## config.mk

```make
export PLATFORM = asap7
export DESIGN_NAME = pipeline_control
export DESIGN_NICKNAME = d
export VERILOG_FILES = /design/src/rtl/cpu_types_pkg.sv /design/src/rtl/load_use_detect.sv /design/src/rtl/pipeline_control.sv
export SDC_FILE = /design/constraint.sdc
export NUM_CORES = 1
export LEC_CHECK = 0
export ABC_AREA = 1
export BUFFER_PORTS_ARGS = -buffer_cell BUFx2_ASAP7_75t_R
export CORE_MARGIN = 0.75
export CORE_UTILIZATION = 35
export CORNER = BC
export DETAILED_ROUTE_END_ITERATION = 10
export PLACE_DENSITY = 0.62
export SLEW_MARGIN = 20
export SYNTH_ARGS = -nofsm -noshare
export SYNTH_HDL_FRONTEND = slang
export SYNTH_HIERARCHICAL = 1
export SYNTH_MINIMUM_KEEP_SIZE = 0
export SYNTH_SLANG_ARGS = --single-unit
```

## constraint.sdc

```tcl
# times in ps, capacitances in fF
create_clock -name CLK -period 290 [get_ports CLK]
set_input_delay 0 -clock CLK [delete_from_list [all_inputs] [get_ports CLK]]
set_output_delay 0 -clock CLK [all_outputs]
set_load 1 [all_outputs]
```

## src/rtl/cpu_types_pkg.sv

```systemverilog
// cpu_types_pkg: shared CPU types, including the pipeline sequencer FSM state.
package cpu_types_pkg;
  typedef enum logic [1:0] {RUN, DWAIT, HALTED} pctl_state_t;
endpackage

```

## src/rtl/load_use_detect.sv

```systemverilog
// load_use_detect: flags an ID-stage read of a register that the EX-stage load has not produced yet.
module load_use_detect (
  input  logic       memren_ex,
  input  logic [4:0] rt_ex,
  input  logic [4:0] rs_id,
  input  logic [4:0] rt_id,
  output logic       lu
);
  assign lu = memren_ex & (rt_ex != 5'd0) & ((rt_ex == rs_id) | (rt_ex == rt_id));
endmodule

```

## src/rtl/pipeline_control.sv

```systemverilog
// pipeline_control: stage enables/flushes, dmem wait/halt FSM and saturating stall/flush counters.
module pipeline_control
  import cpu_types_pkg::*;
#(
  parameter int CNT_W = 32
) (
  input  logic             CLK,
  input  logic             nRST,
  input  logic             ihit,
  input  logic             dhit,
  input  logic             dmemren_mem,
  input  logic             dmemwen_mem,
  input  logic             memren_ex,
  input  logic [4:0]       rt_ex,
  input  logic [4:0]       rs_id,
  input  logic [4:0]       rt_id,
  input  logic             jump_id,
  input  logic             branch_taken_mem,
  input  logic             halt_wb,
  output logic             pc_en,
  output logic             ifid_en,
  output logic             idex_en,
  output logic             exmem_en,
  output logic             memwb_en,
  output logic             flush_ifid,
  output logic             flush_idex,
  output logic             flush_exmem,
  output logic             halted,
  output logic [CNT_W-1:0] stall_cnt,
  output logic [CNT_W-1:0] flush_cnt
);
  localparam logic [CNT_W-1:0] CNT_MAX = '1;
  pctl_state_t state, next_state;
  logic memreq, mem_stall, advance, lu, run, any_flush;
  load_use_detect u_lu (
    .memren_ex(memren_ex),
    .rt_ex(rt_ex),
    .rs_id(rs_id),
    .rt_id(rt_id),
    .lu(lu)
  );
  assign memreq    = dmemren_mem | dmemwen_mem;
  assign mem_stall = memreq & ~dhit;
  assign advance   = ihit & ~mem_stall;
  assign run       = state != HALTED;
  always_ff @(posedge CLK or negedge nRST)
    if (!nRST) state <= RUN;
    else state <= next_state;
  always_comb begin
    next_state = state;
    case (state)
      RUN:     next_state = halt_wb ? HALTED : (mem_stall ? DWAIT : RUN);
      DWAIT:   next_state = dhit ? RUN : DWAIT;
      default: next_state = HALTED;
    endcase
  end
  // A taken branch overrides a load-use stall so the PC can take the redirect.
  always_comb begin
    memwb_en    = run & ~mem_stall;
    exmem_en    = run & advance;
    idex_en     = run & advance & ~lu;
    ifid_en     = run & advance & (~lu | branch_taken_mem);
    pc_en       = ifid_en;
    flush_exmem = run & ((~advance & memreq & dhit) | (advance & branch_taken_mem));
    flush_idex  = run & advance & (lu | branch_taken_mem);
    flush_ifid  = run & advance & (branch_taken_mem | (jump_id & ~lu));
    halted      = state == HALTED;
    any_flush   = flush_ifid | flush_idex | flush_exmem;
  end
  always_ff @(posedge CLK or negedge nRST)
    if (!nRST) begin
      stall_cnt <= '0;
      flush_cnt <= '0;
    end else begin
      if (run & ~advance & (stall_cnt != CNT_MAX)) stall_cnt <= stall_cnt + 1'b1;
      if (any_flush & (flush_cnt != CNT_MAX)) flush_cnt <= flush_cnt + 1'b1;
    end
endmodule
```

======== After elaboration in Yosys (flattened, before gate mapping) ========
Index checks and enable logic that the tools add are counted.
word-level totals
  bits in registers ....................... 66
  input bits .............................. 25
  output and inout port bits .............. 73
  logic and storage cells ................. 48
cells by class
  add/subtract/negate cells ............... 2
  eq/ne operators ......................... 7
  muxes and demuxes ....................... 4
  bitwise logic cells ..................... 30
  reductions and logical operators ........ 2
operators with widths
  operator                                        count
  adder 32 x 1 -> 32 bit (second input constant)  2
  inequality test 32 bit (second input constant)  2
  bitwise AND 1 bit                               18
  == test 5 bit                                   2
  OR 1 bit                                        8
  nonzero test 5 bit                              1
  inverter 1 bit                                  4
  case mux 2 bit (2 select lines)                 1
  == test 2 x 1 -> 1 bit (second input constant)  1
  == test 2 bit (second input constant)           1
  logical NOT 2 bit                               1
  two-way mux 1 bit                               2
  two-way mux 2 bit                               1
  inequality test 2 bit (second input constant)   1

======== Logic depth before layout (Yosys ltp) ========
Gate-level depths: netlist (run 1).
  depth after elaboration ................. 11
  depth in mapped cells ................... 13
  gate-level depth less buffers ........... 12

======== By module ========
The synthesis (run 1) kept the hierarchy.
modules (own cells, without submodules)
  module            instances  cells each  area each (um2)  seq. area each (um2)
  pipeline_control  1          518         69.153           25.019
  load_use_detect   1          19          2.697            0.000

======== Worst setup path before layout (run 1) ========
No wires, ideal clock.
  path kind ............................... register to register
  start point ............................. register stall_cnt[0]
  end point ............................... register stall_cnt[14]
  setup time .............................. 14.7 ps
  arrival ................................. 224.0 ps
  required time ........................... 275.3 ps
  setup slack ............................. 51.4 ps
  stages on the path, launching flop included .. 9
  buffers on the path ..................... 1
  clock period less this slack ............ 238.6 ps
  cell sequence ........................... DFFASRHQNx1 -> NOR2x2 -> NAND2x1 -> NOR2x2 -> NAND2x1 -> OAI21x1 -> BUFx3 -> NOR2x1 -> XOR2x2
on the way
  word-level cells in the longest chain between the ends .. 2
  elaborated cells between the ends (all ways) .. 3
  those cells by class .................... add/sub (1); eq/ne (1); bitwise (1)
RTL lines
  item                                                            RTL line                RTL
  start: declaration                                              pipeline_control.sv:29  output logic [CNT_W-1:0] stall_cnt,
  start signal: assignment                                        pipeline_control.sv:75  if (run & ~advance & (stall_cnt != CNT_MAX)) stall_cnt <= stall_cnt + 1'b1;
  branches (longest 2 deep; another with adder 32 x 1 -> 32 bit)  --
Several ways; the timed one is not identified.
A chain may end at the register's enable or synchronous reset.

======== Worst setup path in the final report (run 1) ========
  start point ............................. register stall_cnt[0]
  end point ............................... register stall_cnt[25]
Same word-level chain as after synthesis.

==> results of run 1 <==
-- synthesized netlist by cell type (4+ instances only) --
master / count / area, sq um
NAND2x1: 84 / 7.35
NAND3x1: 14 / 2.25
NOR2x1: 80 / 7.00
OAI21x1: 42 / 4.90
OA21x2: 5 / 0.510
BUFx2: 4 / 0.292
DFFASRHQNx1: 66 / 25.0
AO21x1: 14 / 1.22
AND3x1: 9 / 0.787
NOR2x2: 11 / 1.60
NOR3x1: 7 / 1.12
NAND2x2: 19 / 2.77
XOR2x2: 43 / 6.90
AND2x2: 15 / 1.31
INVx1: 82 / 3.59
AOI21x1: 15 / 1.75
XOR2x1: 5 / 0.875
-- through the flow --
step | hold WS, ps | setup slack, ps | total power [W] | instances
4_1_cts | 0.330 | 21.7 | 0.000777 | 830
2_1_floorplan | -16.9 | 51.4 | 0.000422 | 602
3_3_place_gp | 16.2 | 31.2 | 0.000477 | 803
5_1_grt | 0.911 | 12.2 | 0.000799 | 830
6_report | 2.30 | 20.0 | 0.000769 | 830
3_5_place_dp | 16.6 | 24.6 | 0.000480 | 803
-- power by group through the flow --
stage	Sequential, W	Clock (W)	Combinational (W)
floorplan	0.000287	0	0.000135
global route	0.000285	0.000311	0.000204
finish	0.000283	0.000295	0.000191
detailed placement	0.000289	0	0.000190
global placement	0.000289	0	0.000188
CTS	0.000283	0.000300	0.000194
-- worst max-delay path by stage --
stage	startpoint	end	slack (ps)
after floorplan	stall_cnt[0]	stall_cnt[14]	51
after global placement	stall_cnt[0]	stall_cnt[25]	31
after detailed placement	stall_cnt[0]	stall_cnt[25]	25
after CTS	stall_cnt[0]	stall_cnt[25]	22
after global routing	stall_cnt[0]	stall_cnt[25]	12
final	stall_cnt[0]	stall_cnt[25]	20
-- kinds of logic (layout without fill, tap and decap cells) --
group,after synthesis,count (layout),synth area share (%)
AOI/OAI and AO/OA,77,77,11.8
xor gates and xnor gates,50,50,11.3
buffers and inverters,93,217,6.55
DFF,66,66,34.8
other,1,66,0.0609
and+or+nand+nor,250,250,35.5
-- registers in the layout, summed over array words and instances (netlist names) --
| name | cells |
|---|---|
| flush_cnt | 32 |
| stall_cnt | 32 |
| state | 2 |
-- worst register-to-register path: cells and delay by family (launching register included) --
family	cells	stage delay, ps
buf+inv	1	33
simple gates	5	112
compound gates	1	29
flops	1	57
xor+xnor	1	26
-- layout by cell type, fill, tap and decap left out, types with 2 or more instances in the layout --
| master | n |
|---|---|
| TIEHIx1 | 66 |
| AND3x1 | 9 |
| NOR2x1 | 80 |
| NAND2x2 | 19 |
| XNOR2x2 | 2 |
| AND4x1 | 3 |
| BUFx4 | 9 |
| OAI21x1 | 42 |
| BUFx3 | 7 |
| OA21x2 | 5 |
| INVx2 | 2 |
| NOR3x1 | 7 |
| OR2x2 | 2 |
| DFFASRHQNx1 | 66 |
| OR4x1 | 2 |
| BUFx2 | 111 |
| AND2x2 | 15 |
| AOI21x1 | 15 |
| XOR2x1 | 5 |
| XOR2x2 | 43 |
| NAND2x1 | 84 |
| NAND3x1 | 14 |
| INVx1 | 82 |
| BUFx12 | 3 |
| NOR2x2 | 11 |
| AO21x1 | 14 |
-- routing by layer --
| metal | GRT usage [%] | share of wire (%) | wire length, microns |
|---|---|---|---|
| M3 | 13.9 | 47 | 679 |
| M4 | 2.43 | 7.8 | 112 |
| M7 | 0 | 0 | 0 |
| M5 | 2.34 | 3.6 | 52 |
| M6 | 0 | 0 | 0 |
| M2 | 17.1 | 41 | 590 |
-- repair_timing --
item | CTS | global route
hold endpoints to repair | 44 | 0
setup buffers | 0 | 0
hold buffers | 11 | 0
-- cell type report --
cell class              instances  area share [%]
clock buffers                  16            2.30
inverters                      85            4.32
multi-input cells             377            48.1
flip-flops and latches         66            28.6
well taps                     104            3.47
tie cells                      66            3.30
repair buffers                116            9.87
==> results.json, run 1 <==
{
  "report.final.slew_viol_count": 0,
  "hold_start": "halt_wb",
  "post-route-util_pct": 43.5,
  "synthCells": 537,
  "switchingPower_w": 0.000254,
  "p_int_w": 0.000515,
  "holdCritPathClass": "in2reg",
  "max_cap_violations": 0,
  "setup_tns_ps": 0,
  "cts_resized": 0,
  "gp_congestion": 0.552,
  "first_iter_violations": 60,
  "wl_per_cell_microns": 1.73,
  "leakagePower_nw": 47.7,
  "die_area_sq_um": 250,
  "die_w_microns": 15.8,
  "fin_area_sq_um": 87.4,
  "ctsHtreeMaxLevel": 3,
  "core_area_sq_um": 201,
  "io-pin-count": 98,
  "endpoint_kind": "register",
  "cts_sinks": 66,
  "clockPowerShare_pct": 38.3,
  "num-nets-final": 746,
  "pwr-share-comb_pct": 24.9,
  "cpPeakStageDelay_ps": 57,
  "rows": 52,
  "irDropWorstVdd_mv": 3.10,
  "status": "finished clean",
  "fin_crit_ps": 270,
  "switching_share_pct": 33.0,
  "cts_max_path_buffers": 2,
  "register_area_sq_um": 25.0,
  "path_buf_inv": 1,
  "tightest_slew_ps": 99.5,
  "dpl_cell_area_sq_um": 84.6,
  "crit_slowest_cell": "DFFASRHQNx1",
  "rrSetupSlack_ps": 20,
  "viasPerCell": 5.94,
  "num-fill-cells": 1029,
  "p_seq_share_pct": 36.8,
  "final-setup-viol-count": 0,
  "cts_buffers": 9,
  "clk_latency_ps": 47,
  "fmax_mhz": 3700,
  "io_buffers": 97,
  "reg2reg_to": "stall_cnt[25]",
  "drive_above_1_share_pct": 32.4,
  "drt_pass1_iterations": 3,
  "hold_depth": 5,
  "max_slew_margin_pct": 68.9,
  "fin_crit_sh_pct": 93.1,
  "finClkSkew_ps": 3.17,
  "rsz0062_at_grt": "false",
  "power_density_nw_per_um2": 8800,
  "cp_cell_sequence": "NOR2x2 > NAND2x1 > NOR2x2 > NAND2x1 > OAI21x1 > BUFx3 > NOR2x1 > XOR2x2",
  "cp.depth": 8,
  "cp-start-kind": "register",
  "area_growth_syn_to_layout_pct": 21.7,
  "crit_family": "simple AND/OR/NAND/NOR gates",
  "clkSlewWorstSetupHoldPaths_ps": 16,
  "synth_cell_types": 32,
  "drt_wl_total_microns": 1430,
  "drcViolationCount": 0,
  "finalHoldViolCount": 0,
  "yosysWarnings": 33,
  "synth_seq_area_share_pct": 34.8,
  "synth-async-reset-ratio_pct": 100,
  "syn_area_sq_um": 71.9,
  "avgSynthCellArea_sq_um": 0.134,
  "grt_use_total_pct": 7.30,
  "die_h_microns": 15.8,
  "start_util_pct": 35.8,
  "grt_max_degree": 27,
  "synth_flop_cell": "DFFASRHQNx1",
  "synth-seq-cells": 66,
  "grt_pass1_vias": 4743,
  "reg2regPathDepth": 8,
  "min_to": "state[1]",
  "cts_root_buffer": "BUFx4",
  "dp_hpwl_microns": 1120,
  "critPathMaxFanout": 9,
  "antenna_cells": 0,
  "crit_arrival_ps": 304,
  "path_class": "reg2reg",
  "vias": 4930,
  "multi_input_area_sq_um": 42.1,
  "cts_tree": "built",
  "required_ps": 324,
  "grt_pass1_wl_microns": 2310,
  "timing.rr.start": "stall_cnt[0]",
  "overflow": 0,
  "ant_nets": 0
}
No activity file was read; power rests on OpenSTA's default activity.
==> run 2: changes to the inputs <==
- CELL_PAD_IN_SITES_DETAIL_PLACEMENT: not set -> 1
- CELL_PAD_IN_SITES_GLOBAL_PLACEMENT: not set -> 1
- PLACE_DENSITY: 0.62 -> 0.73
- SKIP_CTS_REPAIR_TIMING: not set -> 1
==> run 2 against run 1 <==
Effect of this change:
- the run now ends with hold timing unresolved
- power fell by 3.3%
- critical path depth did not move
- hold slack got worse by 5.0 ps
- clock power fell by 8.5%
- clock skew rose by 0.14 ps
- flip-flop and latch count did not move
- combinational power barely moved
- sequential share of layout area rose by 0.16 points
- register-to-register slack improved by 10 ps
- utilization fell by 0.24 points
- first-iteration DRC count rose by 63%
==> results.json, run 2 (same netlist as run 1, synthesis figures left out) <==
{
  "cp_cell_sequence": "NOR2x2 > NAND2x1 > NOR2x2 > NAND2x1 > OAI21x1 > BUFx3 > NOR2x1 > XOR2x2",
  "cts_buffers": 9,
  "post-route-util_pct": 43.3,
  "drt-m2-wl_microns": 630,
  "grt_pass1_vias": 5037,
  "reg_top3": "flush_cnt x32, stall_cnt x32, state x2",
  "clockPowerShare_pct": 36.3,
  "first_iter_violations": 98,
  "switching_share_pct": 34.2,
  "status": "finished with violations",
  "gp_congestion": 0.555,
  "endpoint_kind": "register",
  "tightest_slew_ps": 255,
  "fin_crit_ps": 260,
  "critPathMaxFanout": 13,
  "path_buf_inv": 1,
  "leakagePower_nw": 47.2,
  "rows": 52,
  "ctsHtreeMaxLevel": 3,
  "max_slew_margin_pct": 20.2,
  "num-fill-cells": 1335,
  "drcViolationCount": 0,
  "viasPerCell": 6.01,
  "clkSlewWorstSetupHoldPaths_ps": 17,
  "cp-start-kind": "register",
  "dp_hpwl_microns": 1220,
  "holdCritPathClass": "in2async",
  "fin_crit_sh_pct": 89.6,
  "pwr-share-comb_pct": 25.5,
  "ant_nets": 0,
  "area_growth_syn_to_layout_pct": 21.0,
  "cpPeakStageDelay_ps": 57,
  "p_seq_share_pct": 38.2,
  "fmax_mhz": 3850,
  "io-pin-count": 98,
  "path_class": "reg2reg",
  "required_ps": 323,
  "hold-worst-slack_ps": -2.70,
  "drive_above_1_share_pct": 32.0,
  "antenna_cells": 0,
  "io_buffers": 97,
  "grt_use_total_pct": 7.89,
  "die_h_microns": 15.8,
  "die_area_sq_um": 250,
  "crit_slowest_cell": "DFFASRHQNx1",
  "cts_root_buffer": "BUFx4",
  "core_area_sq_um": 201,
  "finClkSkew_ps": 3.31,
  "m3_length_microns": 750,
  "grt_max_degree": 67,
  "final_cells": 826,
  "finalHoldViolCount": 6,
  "cts_max_path_buffers": 2,
  "die_w_microns": 15.8,
  "route.m4.wl_microns": 89,
  "grt_pass1_wl_microns": 2500,
  "violations": "hold timing",
  "wl_per_cell_microns": 1.85,
  "drt_wl_total_microns": 1530,
  "cts_tree": "built",
  "dp_cells": 802,
  "overflow": 0,
  "vias": 4961,
  "crit_family": "simple AND/OR/NAND/NOR gates",
  "num-nets-final": 742,
  "clk_latency_ps": 47,
  "top_layer": "M5",
  "start_util_pct": 35.8,
  "max_cap_violations": 0,
  "final-setup-viol-count": 0,
  "irDropWorstVdd_mv": 2.17,
  "p_int_w": 0.000489,
  "report.final.slew_viol_count": 0,
  "crit_arrival_ps": 293,
  "switchingPower_w": 0.000255,
  "rsz0062_at_grt": "false",
  "drt_pass1_iterations": 3,
  "final_cell_mix": "107 x BUFx2, 84 x NAND2x1, 82 x INVx1",
  "power_density_nw_per_um2": 8550,
  "setup_tns_ps": 0,
  "final_common_cell": "BUFx2",
  "cts_sinks": 66
}
==> run 2: cell types whose count changed in the layout (fill, tap and decap cells not counted) <==
cell and delta:
BUFx2 -4, BUFx12 -3, BUFx8 +3, BUFx3 -1, INVx3 +1
==> run 2: worst reg2reg max path, stage delays in order (launching register included) <==
cell and delay, ps:
DFFASRHQNx1 57, NOR2x2 22, NAND2x1 27, NOR2x2 13, NAND2x1 18, OAI21x1 31, BUFx3 35, NOR2x1 18
XOR2x2 26
==> run 2: power by group through the flow <==
stage	logic, W	clock network, W	registers, W
3_3_place_gp	0.000187	0	0.000289
6_report	0.000189	0.000270	0.000284
3_5_place_dp	0.000189	0	0.000290
5_1_grt	0.000201	0.000287	0.000286
2_1_floorplan	0.000135	0	0.000287
4_1_cts	0.000190	0.000275	0.000284
==> run 2: cell type report <==
class	count	area, sq um	area share, %
multi-input combinational	377	42.1	48.4
sequential	66	25.0	28.8
timing repair buffer	112	8.33	9.57
inverter	85	3.78	4.34
tap	104	3.03	3.49
tie	66	2.89	3.32
clock buffer	15	1.76	2.03
clock inverter	1	0.0729	0.0838
==> run 2: stage by stage <==
stage | instance area (sq um) | setup slack (ps) | hold WS, ps | total power (W)
after floorplan | 74.7 | 51.4 | -16.9 | 0.000422
after global placement | 84.5 | 36.6 | 16.4 | 0.000476
after detailed placement | 84.5 | 32.8 | 16.8 | 0.000479
after CTS | 86.4 | 31.5 | -35.3 | 0.000749
after global routing | 87.0 | 20.4 | 4.58 | 0.000774
final | 87.0 | 30.2 | -2.70 | 0.000744
==> run 2: final timing paths <==
path,from,end,slack (ps),depth (start not counted)
max,stall_cnt[0],stall_cnt[20],30,8
min,nRST,flush_cnt[5],-3,2
max reg2reg,stall_cnt[0],stall_cnt[20],30,8
min reg2reg,flush_cnt[31],flush_cnt[31],41,1
max in group asynchronous,nRST,stall_cnt[2],228,2
min in group CLK,dmemwen_mem,state[0],7,5
==> run 2: per-layer routing <==
layer / up-vias / GRT usage [%]
M1: 1928 / -
M4: 59 / 2.36
M3: 170 / 15.7
M2: 2804 / 17.7
M6: 0 / 0
M5: 0 / 2.81
M7: - / 0
==> run 3: changes to the inputs <==
- clock period: 290 -> 298 ps (I/O delays scaled with it)
==> run 3 against run 2 <==
Effect of this change:
- critical path depth rose by 1
- utilization down 0.073 points
- clock power is 5% lower
- the flow now finishes without violations
- register-to-register slack improved by 9 ps
- wire length grew 0.26%
- via count is 0.22% lower
- highest routed layer unchanged
- first-iteration DRC count shrank 21%
- global-route usage shrank 0.091 points
- die area stayed put
- clock-buffer cell count fell by 1
- fmax is 0.50% higher
==> results.json, run 3 (same netlist as run 1, synthesis figures left out) <==
{
  "pwr-share-comb_pct": 25.7,
  "final_common_cell": "BUFx2",
  "overflow": 0,
  "leakagePower_nw": 47.1,
  "drive_above_1_share_pct": 31.9,
  "die_area_sq_um": 250,
  "crit_start": "flush_cnt[0]",
  "grt_pass1_wl_microns": 2480,
  "clockPowerShare_pct": 35.8,
  "post-route-util_pct": 43.2,
  "num-nets-final": 742,
  "final_cells": 825,
  "use_m2_pct": 18.0,
  "antenna_cells": 0,
  "holdCritPathClass": "in2reg",
  "tightest_slew_ps": 238,
  "endpoint_kind": "register",
  "area_growth_syn_to_layout_pct": 20.8,
  "cts_max_path_buffers": 2,
  "max_slew_margin_pct": 25.7,
  "p_int_w": 0.000469,
  "required_ps": 331,
  "setup_tns_ps": 0,
  "cts_buffers": 9,
  "cts_tree": "built",
  "power_density_nw_per_um2": 8260,
  "die_w_microns": 15.8,
  "crit_end": "flush_cnt[13]",
  "grt_use_total_pct": 7.80,
  "fin_crit_sh_pct": 86.8,
  "finalHoldViolCount": 0,
  "reg_top3": "flush_cnt x32, stall_cnt x32, state x2",
  "fin_crit_ps": 259,
  "report.final.slew_viol_count": 0,
  "grt_pass1_vias": 5015,
  "rsz0062_at_grt": "false",
  "p_seq_share_pct": 38.5,
  "cts_root_buffer": "BUFx4",
  "dp_hpwl_microns": 1230,
  "register_area_sq_um": 25.0,
  "start_util_pct": 35.8,
  "clkSlewWorstSetupHoldPaths_ps": 17,
  "wl_per_cell_microns": 1.86,
  "rrSetupSlack_ps": 39,
  "timing.rr.start": "flush_cnt[0]",
  "multi_input_area_sq_um": 42.1,
  "power_w": 0.000717,
  "clk_latency_ps": 47,
  "drcViolationCount": 0,
  "grt_max_degree": 67,
  "dp_cells": 803,
  "crit_arrival_ps": 291,
  "status": "finished clean",
  "ant_nets": 0,
  "top_usage_layer": "M2",
  "final_cell_mix": "106 x BUFx2, 84 x NAND2x1, 82 x INVx1",
  "hold-worst-slack_ps": 4.01,
  "gp_congestion": 0.554,
  "reg2regPathDepth": 9,
  "m4_usage_pct": 2.15,
  "max_cap_violations": 0,
  "fmax_mhz": 3870,
  "cp-start-kind": "register",
  "switching_share_pct": 34.6,
  "critPathMaxFanout": 11,
  "drt_pass1_iterations": 2,
  "path_class": "reg2reg",
  "finClkSkew_ps": 3.03,
  "drt_wl_total_microns": 1530,
  "vias": 4950,
  "reg2reg_to": "flush_cnt[13]",
  "ctsHtreeMaxLevel": 3,
  "switchingPower_w": 0.000248,
  "io-pin-count": 98,
  "rows": 52,
  "io_buffers": 97,
  "viasPerCell": 6.00,
  "num-fill-cells": 1320,
  "grt_util_m3_pct": 15.3,
  "core_area_sq_um": 201,
  "irDropWorstVdd_mv": 2.38,
  "first_iter_violations": 77,
  "final-setup-viol-count": 0,
  "die_h_microns": 15.8,
  "cts_sinks": 66
}
-- run 3: cell count changes in the layout (fill, tap and decap cells not counted) --
| cell | change |
|---|---|
| INVx4 | +1 |
| BUFx6f | -1 |
| BUFx2 | -1 |
| INVx3 | -1 |
| BUFx8 | -2 |
| BUFx12 | +1 |
| BUFx3 | +2 |
-- run 3: how the worst min path moves through the flow --
stage                        from      endpoint  slack (ps)  cells after the start
after floorplan              nRST  flush_cnt[0]         -17                      0
after global placement    halt_wb      state[1]          16                      2
after detailed placement  halt_wb      state[1]          17                      2
after CTS                 halt_wb      state[1]         -35                      2
after global routing      halt_wb      state[1]           2                      5
final                     halt_wb      state[1]           4                      5
-- run 3: routing by layer --
layer  part of all wire [%]  routed length, microns  up-vias
M1                        -                       -     1928
M2                       41                     636     2748
M3                       48                     740      213
M4                      6.5                     100       61
M5                      3.7                      56        0
M6                        0                       0        0
M7                        0                       0        -
-- run 3: per-stage QoR --
stage	setup slack (ps)	instance area [sq um]
finish	39.4	86.8
global route	28.5	86.8
CTS	37.6	86.3
floorplan	59.4	74.7
detailed placement	41.4	84.6
global placement	47.5	84.6
-- run 3: critical path: stages, from the launching register on --
cell	delay [ps]
DFFASRHQNx1	59
NOR2x2	21
NAND2x2	13
NOR2x2	12
NAND2x2	12
OR3x1	34
NAND2x2	33
BUFx3	36
NAND2x2	11
NAND2x2	10
-- run 3: cell type report --
cell class              instances  share of cell area [%]
tie cells                      66                    3.33
clock buffers                  14                    1.90
well taps                     104                    3.49
clock inverters                 1                   0.101
repair buffers                112                    9.54
multi-input cells             377                    48.5
inverters                      85                    4.35
flip-flops and latches         66                    28.8
-- run 3: power by group through the flow --
| stage | Clock [W] | Combinational [W] | Sequential, W |
|---|---|---|---|
| global placement | 0 | 0.000183 | 0.000281 |
| global route | 0.000273 | 0.000195 | 0.000278 |
| finish | 0.000256 | 0.000185 | 0.000276 |
| floorplan | 0 | 0.000132 | 0.000279 |
| detailed placement | 0 | 0.000185 | 0.000282 |
| CTS | 0.000260 | 0.000185 | 0.000276 |
